**config.mk**
```make
export PLATFORM = ihp-sg13g2
export DESIGN_NAME = multicycle_controller_flat
export DESIGN_NICKNAME = d
export VERILOG_FILES = /design/src/rtl/multicycle_controller_if.sv /design/src/rtl/multicycle_controller.sv /design/src/flat_wrapper.sv
export SDC_FILE = /design/constraint.sdc
export NUM_CORES = 1
export LEC_CHECK = 0
export BUFFER_PORTS_ARGS = -buffer_cell sg13g2_buf_2
export CORE_AREA = 18 18 81 84
export CTS_CLUSTER_SIZE = 5
export DETAILED_ROUTE_END_ITERATION = 6
export DIE_AREA = 0 0 99 102
export PLACE_DENSITY = 0.8
export SKIP_LAST_GASP = 1
export SLEW_MARGIN = 20
export SYNTH_ARGS = -nofsm -noshare
export SYNTH_HDL_FRONTEND = slang
export SYNTH_SLANG_ARGS = --single-unit
```
**constraint.sdc**
```tcl
create_clock -name clk -period 1 [get_ports clk]
set_input_delay 0.2 -clock clk [delete_from_list [all_inputs] [get_ports clk]]
set_output_delay 0.2 -clock clk [all_outputs]
set_load 0.05 [all_outputs]
```
**src/rtl/multicycle_controller_if.sv**
```systemverilog
// Memory handshake bundle between the multicycle controller and the unified memory port.
//   mem_req   : access request (controller -> memory)
//   mem_we    : write qualifier for mem_req
//   adr_src   : address select, 0 = PC, 1 = ALU-result register
//   mem_ready : memory completes the request this cycle (memory -> controller)
interface multicycle_controller_if;
  logic mem_req;
  logic mem_we;
  logic adr_src;
  logic mem_ready;

  modport master (
    output mem_req,
    output mem_we,
    output adr_src,
    input  mem_ready
  );

  modport slave (
    input  mem_req,
    input  mem_we,
    input  adr_src,
    output mem_ready
  );
endinterface

```
**src/rtl/multicycle_controller.sv**
```systemverilog
// Multicycle Moore sequencer for the micro ARM core. Steps the shared datapath one phase per
// cycle, holds the NZCV flags, annuls instructions whose condition fails and stalls on the
// memory ready/valid handshake.
// Ports:
//   clk, rst_n          : clock, asynchronous active-low reset
//   cond/op/funct/rd    : instruction register fields
//   alu_flags           : {N,Z,C,V} from the ALU this cycle
//   mem                 : memory handshake (mem_req, mem_we, adr_src out; mem_ready in)
//   ir_we/pc_we/reg_we  : datapath write enables
//   alu_src_a/b, alu_ctrl, result_src, imm_src, reg_src : datapath mux selects
//   flags               : architectural NZCV register
//   state               : current FSM state (debug)
//   instr_done          : one-cycle pulse when an instruction retires or is annulled
module multicycle_controller (
  input  logic                           clk,
  input  logic                           rst_n,
  input  logic [3:0]                     cond,
  input  logic [1:0]                     op,
  input  logic [5:0]                     funct,
  input  logic [3:0]                     rd,
  input  logic [3:0]                     alu_flags,
  multicycle_controller_if.master        mem,
  output logic                           ir_we,
  output logic                           pc_we,
  output logic                           reg_we,
  output logic                           alu_src_a,
  output logic [1:0]                     alu_src_b,
  output logic [1:0]                     alu_ctrl,
  output logic [1:0]                     result_src,
  output logic [1:0]                     imm_src,
  output logic [1:0]                     reg_src,
  output logic [3:0]                     flags,
  output logic [3:0]                     state,
  output logic                           instr_done
);

  localparam logic [1:0] OpDp  = 2'b00;
  localparam logic [1:0] OpMem = 2'b01;
  localparam logic [1:0] OpB   = 2'b10;

  localparam logic [1:0] AluAdd = 2'b00;
  localparam logic [1:0] AluSub = 2'b01;
  localparam logic [1:0] AluAnd = 2'b10;
  localparam logic [1:0] AluOrr = 2'b11;

  localparam logic [3:0] CmdAnd = 4'b0000;
  localparam logic [3:0] CmdSub = 4'b0010;
  localparam logic [3:0] CmdAdd = 4'b0100;
  localparam logic [3:0] CmdOrr = 4'b1100;

  typedef enum logic [3:0] {
    StFetch  = 4'd0,
    StDecode = 4'd1,
    StMemAdr = 4'd2,
    StMemRd  = 4'd3,
    StMemWb  = 4'd4,
    StMemWr  = 4'd5,
    StExr    = 4'd6,
    StExi    = 4'd7,
    StAluWb  = 4'd8,
    StBranch = 4'd9
  } state_e;

  state_e     state_q, state_d;
  logic [3:0] flags_q, flags_d;

  // DP operation decode
  logic [1:0] dp_alu_ctrl;
  logic       dp_known;
  logic       dp_arith;

  always_comb begin
    dp_alu_ctrl = AluAdd;
    dp_known    = 1'b0;
    dp_arith    = 1'b0;
    case (funct[4:1])
      CmdAdd: begin dp_alu_ctrl = AluAdd; dp_known = 1'b1; dp_arith = 1'b1; end
      CmdSub: begin dp_alu_ctrl = AluSub; dp_known = 1'b1; dp_arith = 1'b1; end
      CmdAnd: begin dp_alu_ctrl = AluAnd; dp_known = 1'b1; end
      CmdOrr: begin dp_alu_ctrl = AluOrr; dp_known = 1'b1; end
      default: ;
    endcase
  end

  // ARM condition table against the architectural flags
  logic flag_n, flag_z, flag_c, flag_v;
  logic cond_pass;
  assign {flag_n, flag_z, flag_c, flag_v} = flags_q;

  always_comb begin
    cond_pass = 1'b0;
    case (cond)
      4'b0000: cond_pass = flag_z;
      4'b0001: cond_pass = ~flag_z;
      4'b0010: cond_pass = flag_c;
      4'b0011: cond_pass = ~flag_c;
      4'b0100: cond_pass = flag_n;
      4'b0101: cond_pass = ~flag_n;
      4'b0110: cond_pass = flag_v;
      4'b0111: cond_pass = ~flag_v;
      4'b1000: cond_pass = flag_c & ~flag_z;
      4'b1001: cond_pass = ~flag_c | flag_z;
      4'b1010: cond_pass = (flag_n == flag_v);
      4'b1011: cond_pass = (flag_n != flag_v);
      4'b1100: cond_pass = ~flag_z & (flag_n == flag_v);
      4'b1101: cond_pass = flag_z | (flag_n != flag_v);
      4'b1110: cond_pass = 1'b1;
      default: cond_pass = 1'b0;
    endcase
  end

  always_ff @(posedge clk or negedge rst_n) begin
    if (!rst_n) begin
      state_q <= StFetch;
      flags_q <= 4'b0000;
    end else begin
      state_q <= state_d;
      flags_q <= flags_d;
    end
  end

  // Flags update at the end of an execute phase; logic ops keep C and V
  always_comb begin
    flags_d = flags_q;
    if ((state_q == StExr || state_q == StExi) && funct[0] && dp_known) begin
      flags_d[3:2] = alu_flags[3:2];
      if (dp_arith) flags_d[1:0] = alu_flags[1:0];
    end
  end

  // Raw enables before reset gating
  logic mem_req_raw, mem_we_raw, ir_we_raw, pc_we_raw, reg_we_raw, done_raw;

  always_comb begin
    state_d     = state_q;
    mem_req_raw = 1'b0;
    mem_we_raw  = 1'b0;
    mem.adr_src = 1'b0;
    ir_we_raw   = 1'b0;
    pc_we_raw   = 1'b0;
    reg_we_raw  = 1'b0;
    done_raw    = 1'b0;
    alu_src_a   = 1'b0;
    alu_src_b   = 2'd0;
    alu_ctrl    = AluAdd;
    result_src  = 2'd0;

    case (state_q)
      StFetch: begin
        mem_req_raw = 1'b1;
        alu_src_a   = 1'b1;
        alu_src_b   = 2'd2;
        result_src  = 2'd2;
        ir_we_raw   = mem.mem_ready;
        pc_we_raw   = mem.mem_ready;
        if (mem.mem_ready) state_d = StDecode;
      end
      StDecode: begin
        alu_src_a = 1'b1;
        alu_src_b = 2'd2;
        if (!cond_pass) begin
          state_d  = StFetch;
          done_raw = 1'b1;
        end else begin
          case (op)
            OpMem:   state_d = StMemAdr;
            OpB:     state_d = StBranch;
            OpDp:    state_d = funct[5] ? StExi : StExr;
            default: begin
              state_d  = StFetch;
              done_raw = 1'b1;
            end
          endcase
        end
      end
      StMemAdr: begin
        alu_src_b = 2'd1;
        state_d   = funct[0] ? StMemRd : StMemWr;
      end
      StMemRd: begin
        mem_req_raw = 1'b1;
        mem.adr_src = 1'b1;
        if (mem.mem_ready) state_d = StMemWb;
      end
      StMemWr: begin
        mem_req_raw = 1'b1;
        mem_we_raw  = 1'b1;
        mem.adr_src = 1'b1;
        if (mem.mem_ready) begin
          state_d  = StFetch;
          done_raw = 1'b1;
        end
      end
      StMemWb: begin
        result_src = 2'd1;
        reg_we_raw = (rd != 4'd15);
        pc_we_raw  = (rd == 4'd15);
        state_d    = StFetch;
        done_raw   = 1'b1;
      end
      StExr: begin
        alu_ctrl = dp_alu_ctrl;
        state_d  = StAluWb;
      end
      StExi: begin
        alu_src_b = 2'd1;
        alu_ctrl  = dp_alu_ctrl;
        state_d   = StAluWb;
      end
      StAluWb: begin
        reg_we_raw = (rd != 4'd15);
        pc_we_raw  = (rd == 4'd15);
        state_d    = StFetch;
        done_raw   = 1'b1;
      end
      StBranch: begin
        alu_src_b  = 2'd1;
        result_src = 2'd2;
        pc_we_raw  = 1'b1;
        state_d    = StFetch;
        done_raw   = 1'b1;
      end
      default: state_d = StFetch;
    endcase
  end

  // Reset forces every write/request low combinationally so an abort cannot glitch an enable
  assign mem.mem_req = mem_req_raw & rst_n;
  assign mem.mem_we  = mem_we_raw & rst_n;
  assign ir_we       = ir_we_raw & rst_n;
  assign pc_we       = pc_we_raw & rst_n;
  assign reg_we      = reg_we_raw & rst_n;
  assign instr_done  = done_raw & rst_n;

  assign imm_src = op;
  assign reg_src = {(op == OpMem) && !funct[0], op == OpB};
  assign flags   = flags_q;
  assign state   = state_q;

endmodule
```
**src/flat_wrapper.sv**
```systemverilog
// flat-port wrapper written by rule: the top's interface ports become plain ports
module multicycle_controller_flat 
  (clk, rst_n, cond, op, funct, rd, alu_flags, ir_we, pc_we, reg_we, alu_src_a, alu_src_b, alu_ctrl, result_src, imm_src, reg_src, flags, state, instr_done, mem_mem_req, mem_mem_we, mem_adr_src, mem_mem_ready);
  multicycle_controller_if mem_i ();
  input  logic clk;
  input  logic rst_n;
  input  logic [3:0] cond;
  input  logic [1:0] op;
  input  logic [5:0] funct;
  input  logic [3:0] rd;
  input  logic [3:0] alu_flags;
  output logic ir_we;
  output logic pc_we;
  output logic reg_we;
  output logic alu_src_a;
  output logic [1:0] alu_src_b;
  output logic [1:0] alu_ctrl;
  output logic [1:0] result_src;
  output logic [1:0] imm_src;
  output logic [1:0] reg_src;
  output logic [3:0] flags;
  output logic [3:0] state;
  output logic instr_done;
  output wire logic [$bits(mem_i.mem_req)-1:0] mem_mem_req;
  output wire logic [$bits(mem_i.mem_we)-1:0] mem_mem_we;
  output wire logic [$bits(mem_i.adr_src)-1:0] mem_adr_src;
  input wire logic [$bits(mem_i.mem_ready)-1:0] mem_mem_ready;
  assign mem_mem_req = mem_i.mem_req;
  assign mem_mem_we = mem_i.mem_we;
  assign mem_adr_src = mem_i.adr_src;
  assign mem_i.mem_ready = mem_mem_ready;
  multicycle_controller u_core (.clk(clk), .rst_n(rst_n), .cond(cond), .op(op), .funct(funct), .rd(rd), .alu_flags(alu_flags), .mem(mem_i), .ir_we(ir_we), .pc_we(pc_we), .reg_we(reg_we), .alu_src_a(alu_src_a), .alu_src_b(alu_src_b), .alu_ctrl(alu_ctrl), .result_src(result_src), .imm_src(imm_src), .reg_src(reg_src), .flags(flags), .state(state), .instr_done(instr_done));
endmodule
```
## Word level (Yosys, flattened, before mapping)

Cells that the tools add are included.

- Mux-type cells: 26
- Equality and inequality tests: 35
- Reductions and logical operators: 22
- Bitwise operators: 14

Operators with widths:

| kind | count |
|---|---|
| $eq A4 B4 Y1 const B | 11 |
| $eq A4 B3 Y1 const B | 9 |
| $pmux W4 S6 | 1 |
| $eq A4 B2 Y1 const B | 5 |
| $mux W4 | 4 |
| $pmux W1 S15 | 1 |
| $logic_not A4 Y1 | 3 |
| $mux W1 | 12 |
| $pmux W4 S3 | 1 |
| $reduce_or A2 Y1 | 6 |
| $reduce_or A3 Y1 | 4 |
| $and A1 B1 Y1 | 8 |
| $eq A4 B1 Y1 const B | 2 |
| $pmux W2 S2 | 2 |
| $ne A2 B2 Y1 const B | 3 |
| $pmux W1 S3 | 2 |
| $pmux W2 S3 | 1 |
| $ne A4 B4 Y1 const B | 1 |
| $not A1 Y1 | 4 |
| $reduce_or A4 Y1 | 1 |
| $logic_and A1 B1 Y1 | 3 |
| $mux W3 | 1 |
| $reduce_and A3 Y1 | 1 |
| $eq A2 B1 Y1 const B | 1 |
| 9 further kinds | 10 |

- Output and inout port bits: 26
- Word-level logic and storage cells: 100
- Input bits: 23
- Bits in registers: 8

## Logic depth before layout (Yosys ltp)

Gate-level depths: netlist (run 1).

- Depth after elaboration: 6
- Gate-level depth with buffers: 6
- Depth with buffers taken out: 5

## Worst setup path after synthesis (run 1)

OpenSTA, ideal clock, no wires.

- Path kind: register to output
- Start point: reg u_core.state_q[2] (netlist: u_core.state[2])
- End point: out alu_src_b[1]
- Path buffers: 2
- Path slack: -0.563 ns
- Arrival time: 1.363 ns
- Required time: 0.800 ns
- Cell stages (with the launch flop): 4
- Cell sequence: dfrbpq_1 -> buf_2 -> nor3_1 -> buf_1

- Longest elaborated chain between the ends: 3
- Elaborated cells between the ends (all ways): 8
- Classes of those cells: 4 x eq/ne; 1 x mux; 3 x reduce/logical

Ends and longest elaborated chain:

| element | RTL line | text |
|---|---|---|
| from (decl) | multicycle_controller.sv:64 | `state_e state_q, state_d;` |
| from (signal assigned) | multicycle_controller.sv:114 | `state_q <= StFetch;` |
| from (signal assigned) | multicycle_controller.sv:117 | `state_q <= state_d;` |
| $eq A4 B4 Y1 (tied with other cells) | multicycle_controller.sv:148 | `case (state_q)` |
| $reduce_or A3 Y1 (no line) or $reduce_or A2 Y1 (tied branches) | -- |  |
| $pmux W2 S2 (*) | multicycle_controller.sv:148 |  |
| to (decl) | flat_wrapper.sv:16 | `output logic [1:0] alu_src_b;` |

Mark *: on every way between the ends. The rest lies on a longest branch, timed or not.

## Worst setup path after layout (run 1)

- Start point: reg u_core.flags_q[3] (netlist: u_core.flags[3])
- End point: out instr_done

- Longest elaborated chain between the ends: 6
- Elaborated cells between the ends (all ways): 9
- Classes of those cells: 2 x eq/ne; 3 x mux; 4 x bitwise

Ends and longest elaborated chain:

| element | RTL line | text |
|---|---|---|
| from (decl) | multicycle_controller.sv:65 | `logic [3:0] flags_q, flags_d;` |
| from (signal assigned) | multicycle_controller.sv:118 | `flags_q <= flags_d;` |
| $ne A1 B1 Y1 or $eq A1 B1 Y1 (tied branches) | -- |  |
| $or A1 B1 Y1 or $and A1 B1 Y1 (tied branches) | multicycle_controller.sv:106, multicycle_controller.sv:105 |  |
| $pmux W1 S15 (*) | multicycle_controller.sv:92 | `case (cond)` |
| $mux W1 (*) | multicycle_controller.sv:161 | `if (!cond_pass) begin` |
| $pmux W1 S3 (*) | multicycle_controller.sv:148 |  |
| $and A1 B1 Y1 (*) | multicycle_controller.sv:233 | `assign instr_done = done_raw & rst_n;` |
| to (decl) | flat_wrapper.sv:23 | `output logic instr_done;` |

Marks and branches as above.

==> results of run 1 <==
==> report_power, final <==
part | internal [W] | switching [W]
Sequential | 0.000560 | 0.0000673
Combinational | 0.00120 | 0.00123
Clock | 0.0000591 | 0.0000626
==> placed cells by master (no fill, tap or decap), types with 4 or more instances in the layout <==
cell type	synthesis	routed
buf_1	4	33
nor2b_1	8	6
mux2_1	5	5
nand3b_1	4	4
nor2_1	10	5
a21oi_1	7	4
buf_2	2	41
nor2_2	0	5
or2_1	4	4
o21ai_1	6	6
a22oi_1	5	5
nor3_2	0	7
a21oi_2	1	4
nand2b_1	7	6
buf_8	1	23
dfrbpq_2	0	8
xnor2_1	4	4
==> cell families after synthesis <==
logic type                share of synthesized area, %
AOI/OAI and AO/OA                                 14.0
xor gates and xnor gates                          7.06
buffers and inverters                             6.81
and+or+nand+nor                                   34.6
DFF                                               27.2
muxes                                             10.3
==> flip-flops by register name (all words and copies together), names as in the netlist <==
register / cells
u_core.state: 4
u_core.flags: 4
==> layout make-up <==
| cell class | instances | area share, % |
|---|---|---|
| multi-input cells | 89 | 38.8 |
| repair buffers | 97 | 43.6 |
| clock buffers | 3 | 0.987 |
| flip-flops and latches | 8 | 14.7 |
| inverters | 5 | 1.91 |
==> timing repair <==
action | in CTS | in global routing
pin swaps | 15 | 12
gates cloned | 0 | 0
gates resized for setup | 44 | 12
hold endpoints to repair | 0 | 0
endpoints found under the setup margin | 19 | 22
setup buffers | 15 | 5
==> metal layers <==
metal	wire (um)	vias up	track usage, %
Metal5	0	-	0
Metal1	-	574	-
Metal4	337	0	0
Metal2	2820	540	19.3
Metal3	2000	59	9.44
==> path summary, 6_finish.rpt <==
check | cells after the start | slack (ns) | start | end
max | 6 | -0.29 | u_core.flags[3] | instr_done
max in group asynchronous | 2 | 0.49 | rst_n | u_core.state[3]
max reg2reg | 6 | -0.11 | u_core.flags[3] | u_core.state[0]
min reg2reg | 2 | 0.41 | u_core.flags[1] | u_core.flags[1]
min | 2 | 0.24 | alu_flags[2] | u_core.flags[2]
min in group asynchronous | 2 | 0.49 | rst_n | u_core.flags[2]
==> stage by stage <==
step	hold slack, ns	utilization [%]	std cells
2_1_floorplan	0.297	-	109
3_3_place_gp	0.395	54.5	179
3_5_place_dp	0.396	54.5	179
4_1_cts	0.240	65.3	197
5_1_grt	0.229	68.7	202
6_report	0.241	68.7	202
==> critical path, stage by stage (launching register included) <==
cell and delay [ns]:
dfrbpq_2 0.19, xnor2_1 0.10, a221oi_1 0.19, a21oi_2 0.12, xor2_1 0.13, a21oi_2 0.10, buf_8 0.10
==> metrics.txt, run 1 <==
root buf cell buf_2; clock slew at reported path FFs 0.05 ns; fill count 193; post-layout min period around 1.3 ns; share of cells above drive strength 1 between 50% and 60%; drc violations 0; largest net degree at the start of global routing 9; initial antenna violation count 0; Post-Syn Area about 0.0014 mm^2; final antenna-violating net count 0; Routed WL roughly 5200 um; crit end category primary output; Synthesized Nets 132; Slew Viols, Final 0; register bit count reported by yosys 8; Area Growth Syn to Fin 91.6%; crit start category flip-flop; initial DRC count between 80 and 90; commonest cells in the netlist nor2_1, dfrbpq_1, nor2b_1, nor3_1; maximum fanout along the worst path 2; multi-input logic area 0.00107 mm^2; Crit path required time around 0.80 ns; Antenna diodes 0; Max transition margin approximately nine tenths; Avg Cell Area, Syn around 13 um^2; area leader, netlist dfrbpq_1; GPL Wtd Cong between 0.5 and 0.6; crit path kind reg -> out; total track usage just under 7%; CTS tree done; Post-Layout Inst Area approximately 0.0028 mm^2; Setup Skew about 0.0053 ns; final setup fails 18; Maximum Capacitance Violations 0; final setup margin -0.291 ns; Leak Pwr roughly 110 nW; post-synth top area share a little over a quarter; site row count 17; nets@finish ~230; synth unique cells 27; Starting Density between 30% and 40%; max-fanout violation count 0; Synth Instances approximately 110; Hold Violations, Final 0; Total Die Area roughly 0.01 mm^2; vias in the first global route 1107; count leader, synth nor2_1; synth top area cells dfrbpq_1, mux2_1, nor2_1; failing checks setup timing; hold buffer count at cts 0; register area 406 um^2; sequential cell area fraction in the yosys report between 20% and 30%; I/O pin total between 40 and 50; Chip Width about 99 um; first-pass GRT wire length between 7000 and 8000 um; placed cell areas ~0.0022 mm^2; Max Root-Sink Buffers 2; Vias 1173; Max VDD drop 8630 uV; routed len/inst between 20 and 30 um; TritonCTS Sinks 8; Die H between 100 and 150 um; HPWL after DPL between 3000 and 4000 um; YS warnings 1; CTS buffer count 3; Hold Path Class in -> reg; DP Worst Slack -0.220 ns; fmax approximately 770 MHz; global route overflow 0; pwr/cell area 1150 mW/mm^2; Pre-antenna DRT Iters 4; RSZ-0062 raised after global routing yes; fin crit share 129%; core area between 0.004 and 0.005 mm^2; port buffer count 48; setup_tns -1.58 ns; n_taps 0; status complete, but fails checks; DR vias/cell 5.81; Data arrival, critical path between 1 and 1.5 ns; Worst-Skew Late Latency around 0.15 ns; Slew @ Worst Pin between 0.2 and 0.25 ns; Pwr Total around 0.0032 W; CTS H-tree lvls 1; Top FF cell, synth dfrbpq_1
Note: power is estimated with default switching activity, not from simulation.
==> run 2: changes to the inputs <==
CTS_BUF_LIST = sg13g2_buf_16   (was unset)
==> run 2 against run 1 <==
  * The flow still finishes with violations (setup timing)
  * Clock-buffer cell count unchanged
  * Utilization increased by 2.2 points
  * Total power increased by 11%
  * Sequential cell count unchanged
  * Non-clock buffer count rose by 3
  * Design area grew 3.2%
  * Combinational power is 3% lower
  * Sequential share of layout area is 0.46 points lower
  * Fmax increased by 3.0%
  * Clock power rose to 4.5 times the previous value
  * Critical path depth did not move
  * Critical endpoint unchanged
  * Largest power group unchanged
==> metrics.txt, run 2 (synthesis results as in run 1) <==
site row count 17 (unchanged); Die H 102 um (unchanged); n_taps 0 (unchanged); crit start category flip-flop; commonest non-fill, non-tap cells in the layout buf_2, buf_1, buf_8, dfrbpq_2, nor3_2; Slew @ Worst Pin 0.216 ns (+0.00262 ns); Total Die Area 0.0101 mm^2 (unchanged); CP cell instances xnor2_1, a221oi_1, a21oi_2, xor2_1, a21oi_2, buf_8; placed cell areas 0.00219 mm^2 (unchanged); Worst Min Path Start alu_flags[2]; CTS tree done; Worst-Skew Late Latency 0.12 ns (-0.03 ns); Bufs and invs on worst path 1 (unchanged); CTS buffer count 3 (unchanged); Hold Violations, Final 0 (unchanged); Post-Layout Inst Area 0.00284 mm^2 (+3.2%); max-fanout violation count 0 (unchanged); CP most frequent cell a21oi_2; GPL Wtd Cong 0.533 (unchanged); Antenna diodes 0 (unchanged); hold path depth 2 (unchanged); hold buffer count at cts 0 (unchanged); Routed WL 4980 um (-3.5%); TritonCTS Sinks 8 (unchanged); core area 0.00401 mm^2 (unchanged); crit path kind reg -> out; first-pass GRT wire length 7420 um (-3.0%); WP depth 6 (unchanged); vias in the first global route 1097 (-0.90%); CP max stage delay 0.18 ns (about the same); final setup fails 14 (-4); largest net degree at the start of global routing 9 (unchanged); reg2reg path depth 6 (unchanged); Crit path required time 0.80 ns (about the same); global route overflow 0 (unchanged); most common cell after layout, fill and taps aside buf_2; nets@finish 230 (+1.3%); post-layout min period 1.25 ns (-0.0371 ns); slowest CP cell dfrbpq_2; Hold Path Class in -> reg; crit end category primary output; setup_tns -0.955 ns (+0.626 ns); Data arrival, critical path 1.05 ns (-0.04 ns); status complete, but fails checks; RSZ-0062 raised after global routing yes; Reg2Reg Setup Slack -0.11 ns (about the same); fin crit share 125% (-3.7 points); HPWL after DPL 3830 um (unchanged); Area Growth Syn to Fin 97.7%; drc violations 0 (unchanged); share of cells above drive strength 1 49.8% (-0.74 points); Slew Viols, Final 0 (unchanged); final setup margin -0.254 ns (+0.0371 ns); Vias 1121 (-4.4%); DR vias/cell 5.47 (-5.8%); total track usage 6.72% (-0.21 points); clock slew at reported path FFs 0.02 ns (-0.03 ns); port buffer count 48 (unchanged); fmax 797 MHz (+3.0%); Maximum Capacitance Violations 0 (unchanged); reg2reg end u_core.state[0]; Crit path max-delay family compound AO/OA/AOI/OAI gates; hold path endpoint u_core.flags[2]; Leak Pwr 106 nW (-3.6%); Reg2Reg Launch Point u_core.flags[3]; maximum fanout along the worst path 2 (unchanged); final antenna-violating net count 0 (unchanged); failing checks setup timing; I/O pin total 49 (unchanged); pwr/cell area 1240 mW/mm^2 (+7.3%); Setup Skew 0.000529 ns (-0.00477 ns); Pre-antenna DRT Iters 4 (unchanged); Max Root-Sink Buffers 2 (unchanged); root buf cell buf_16; CTS H-tree lvls 1 (unchanged); Max VDD drop 8870 uV (+2.7%); Starting Density 35.9% (unchanged); Max transition margin 91.4% (-0.10 points); Chip Width 99 um (unchanged); initial DRC count 82 (-6.8%); routed len/inst 24.3 um (-5.0%); initial antenna violation count 0 (unchanged)
[run 2: cell count changes in the layout (fill, tap and decap cells not counted), sizes merged]
cell	delta
buf	+3
[run 2: how the worst max path moves through the flow]
stage / from / to / slack [ns]
6_report: u_core.flags[3] / instr_done / -0.25
5_1_grt: u_core.flags[3] / instr_done / -0.30
4_1_cts: u_core.flags[3] / instr_done / -0.29
3_5_place_dp: cond[1] / instr_done / -0.22
3_3_place_gp: cond[1] / instr_done / -0.17
2_1_floorplan: u_core.state[2] / alu_ctrl[1] / -0.17
[run 2: metrics by stage]
| stage | hold slack (ns) | util [%] | instances | worst slack (ns) | total power (W) |
|---|---|---|---|---|---|
| 2_1_floorplan | 0.297 | - | 109 | -0.170 | 0.00187 |
| 3_5_place_dp | 0.396 | 54.5 | 179 | -0.220 | 0.00233 |
| 5_1_grt | 0.275 | 71.0 | 205 | -0.303 | 0.00368 |
| 3_3_place_gp | 0.395 | 54.5 | 179 | -0.169 | 0.00229 |
| 6_report | 0.278 | 71.0 | 205 | -0.254 | 0.00352 |
| 4_1_cts | 0.277 | 66.2 | 194 | -0.286 | 0.00331 |
[run 2: timing repair]
item / CTS / global route
gates cloned: 0 / 0
resized for setup: 37 / 18
setup buffers: 12 / 11
setup endpoints to repair: 18 / 21
pin swaps: 11 / 22
[run 2: report_power, final]
group,internal [W],switching [W],total (W)
Sequential,0.000564,0.0000665,0.000630
Combinational,0.00114,0.00121,0.00235
Clock,0.000435,0.000108,0.000544
Total,0.00214,0.00138,0.00352
[run 2: layout make-up]
cell class | instances | area [um^2]
multi-input cells | 89 | 1070
clock buffers | 3 | 136
repair buffers | 100 | 1180
fillers | 190 | 1160
flip-flops and latches | 8 | 406
inverters | 5 | 52.6
[run 2: layer usage]
metal	GRT usage, %	vias up	wire, um
Metal3	9.44	39	1970
Metal2	18.3	504	2810
Metal5	0	-	0
Metal4	0	0	196
Metal1	-	578	-
[run 2: worst reg2reg max path, delay by kind of cell, from the launching register on]
family / cells / stage delay, ns
compound gates: 3 / 0.42
xor+xnor: 2 / 0.28
flops: 1 / 0.18
buf+inv: 1 / 0.09
==> run 3: changes to the inputs <==
ABC_AREA = 1   (was unset)
PLACE_DENSITY = 0.81   (was 0.8)
==> run 3 against run 2 <==
  * The run still ends with setup timing unresolved
  * Non-clock buffer count fell by 4
  * Clock skew barely moved
  * Clock power barely moved
  * Register-to-register slack barely moved
  * Fmax fell by 4.9%
  * Synthesized area rose by 1.0%
  * Largest power group unchanged
  * Critical path type unchanged
  * Clock-buffer cell count did not move
  * Largest cell class is now multi-input gates
==> metrics.txt, run 3 <==
post-synthesis simple-gate area fraction 48.8% (+14 points); I/O pin total 49 (unchanged); CTS H-tree lvls 1 (unchanged); commonest non-fill, non-tap cells in the layout buf_2, buf_1, nand2_1, nand2_2, inv_1; Worst-Skew Late Latency 0.12 ns (about the same); CP max stage delay 0.20 ns (+0.02 ns); Bufs and invs on worst path 1 (unchanged); final std cells w/o fill 229 (+12%); Leak Pwr 112 nW (+6.6%); final antenna-violating net count 0 (unchanged); Slew @ Worst Pin 0.232 ns (+0.0156 ns); RSZ-0062 raised after global routing yes; YS warnings 1 (unchanged); core area 0.00401 mm^2 (unchanged); Hold Violations, Final 0 (unchanged); n_taps 0 (unchanged); first-pass GRT wire length 7680 um (+3.6%); Hold Path Class in -> reg; largest family of logic cells by synthesized area simple AND/OR/NAND/NOR gates; Crit path max-delay family simple AND/OR/NAND/NOR gates; routed len/inst 21.2 um (-13%); largest net degree at the start of global routing 9 (unchanged); setup_tns -2.05 ns (-1.10 ns); Chip Width 99 um (unchanged); Post-Syn Area 0.00145 mm^2 (+1.0%); Avg Cell Area, Syn 10.9 um^2 (-17%); CP cell instances nand2_2, nand3_1, nand2_1, nand2_1, nor2b_2, nor2b_2, nand2_2, o21ai_1, nand2_1, a21oi_2, buf_8; final setup margin -0.318 ns (-0.0640 ns); dpl cells 214 (+20%); root buf cell buf_16; HPWL after DPL 3360 um (-12%); Starting Density 36.2% (+0.36 points); total track usage 6.97% (+0.25 points); fmax 759 MHz (-4.9%); Maximum Capacitance Violations 0 (unchanged); global route overflow 0 (unchanged); port buffer count 48 (unchanged); proportion of synthesized area in mux cells 1.25% (-9.1 points); Synthesized Nets 156 (+18%); drc violations 0 (unchanged); Compound-Gate Fraction of Synth Area 12.1% (-1.9 points); Total Die Area 0.0101 mm^2 (unchanged); post-synth top area share 27.0% (-0.28 points); Crit path required time 0.80 ns (about the same); CP most frequent cell nand2_1; initial DRC count 73 (-11%); synth top area cells dfrbpq_1, nand2_1, a21oi_1; count leader, synth nand2_1; Synth Instances 133 (+22%); Slew Viols, Final 0 (unchanged); Max VDD drop 15700 uV (+78%); area leader, netlist dfrbpq_1; Area Growth Syn to Fin 85.6%; pwr/cell area 1220 mW/mm^2 (-1.3%); Max transition margin 90.8% (-0.62 points); crit end category primary output; TritonCTS Sinks 8 (unchanged); post-layout min period 1.32 ns (+0.0640 ns); post-synthesis xor/xnor area fraction 0.999% (-6.1 points); DR vias/cell 5.26 (-3.8%); Max Root-Sink Buffers 2 (unchanged); GPL Wtd Cong 0.559 (+4.9%); commonest cells in the netlist nand2_1, inv_1, nor2_1, a21oi_1, nand3_1; Setup Skew 0.000124 ns (-0.000405 ns); sequential cell area fraction in the yosys report 27.0% (-0.28 points); slowest CP cell dfrbpq_2; placed cell areas 0.00220 mm^2 (+0.58%); crit path kind reg -> out; vias in the first global route 1208 (+10%); Routed WL 4860 um (-2.4%); Die H 102 um (unchanged); CTS buffer count 3 (unchanged); share of cells above drive strength 1 49.3% (-0.41 points); Post-Layout Inst Area 0.00270 mm^2 (-5.2%); Top FF cell, synth dfrbpq_1; initial antenna violation count 0 (unchanged); failing checks setup timing; site row count 17 (unchanged); post-layout util 67.3% (-3.7 points); synth unique cells 23 (-15%); max-fanout violation count 0 (unchanged); Antenna diodes 0 (unchanged); CTS tree done; maximum fanout along the worst path 5 (+3); status complete, but fails checks; register bit count reported by yosys 8 (unchanged); nets@finish 254 (+10%); Pwr Total 0.00329 W (-6.4%); fin crit share 132% (+6.4 points); Pre-antenna DRT Iters 4 (unchanged); clock slew at reported path FFs 0.02 ns (about the same); Data arrival, critical path 1.12 ns (+0.07 ns); Vias 1205 (+7.5%); final setup fails 20 (+6); crit start category flip-flop
-- run 3: changes by cell type after synthesis, sizes merged, moves of 5 or more --
| cell | delta |
|---|---|
| nand2 | +28 |
| inv | +15 |
| nand3 | +10 |
| a21oi | +5 |
| a22oi | -5 |
| mux2 | -5 |
| nand2b | -5 |
| nor2 | +5 |
-- run 3: metal layers --
layer   wire length, um  vias to the layer above  track usage, %  part of all wire [%]
Metal4              123                        3               0                   2.5
Metal1                -                      622               -                     -
Metal2             2890                      551            19.2                    59
Metal3             1820                       29            9.66                    38
Metal5               23                        -               0                  0.47
-- run 3: worst paths after layout --
check / from / endpoint / slack (ns) / cells past startpoint
max in group asynchronous: rst_n / u_core.flags[3] / 0.46 / 2
setup reg to reg: u_core.state[2] / u_core.flags[2] / -0.10 / 8
min in group asynchronous: rst_n / u_core.state[0] / 0.52 / 2
hold / removal: alu_flags[0] / u_core.flags[0] / 0.26 / 3
setup / recovery: u_core.flags[3] / instr_done / -0.32 / 11
hold reg to reg: u_core.flags[1] / u_core.flags[1] / 0.43 / 3
-- run 3: timing repair --
action	CTS	global route
hold buffers	0	0
resized for setup	34	15
setup buffers	36	8
pin swaps	16	11
gates cloned	0	0
endpoints found under the setup margin	17	21
-- run 3: worst reg2reg max path: cells and delay by family, from the launching register on --
kind          cells  stage delay (ns)
flops             1             0.21
simple gates      5             0.44
buf+inv           2             0.18
mux               1             0.16
-- run 3: logic make-up (layout without fill, tap and decap cells) --
family | count (synthesis) | after routing
multiplexers | 1 | 1
AO/OA/AOI/OAI | 19 | 19
XOR/XNOR | 1 | 1
AND/OR/NAND/NOR | 81 | 81
buffers and inverters | 23 | 119
flip-flops | 8 | 8
-- run 3: cell type report --
class,instances,area [um^2]
inverter,20,127
clock buffer,3,136
sequential,8,406
timing repair buffer,96,1000
multi-input combinational,102,1030
fill,189,1310
-- run 3: per-stage QoR --
stage / hold slack [ns] / setup slack, ns
after floorplan: 0.297 / -0.203
after CTS: 0.250 / -0.280
final: 0.256 / -0.318
after global placement: 0.366 / -0.266
after global routing: 0.253 / -0.441
after detailed placement: 0.373 / -0.293
-- run 3: power breakdown --
part | switching (W) | internal, W
sequential | 0.0000910 | 0.000600
combinational | 0.00119 | 0.000869
clock | 0.000112 | 0.000435
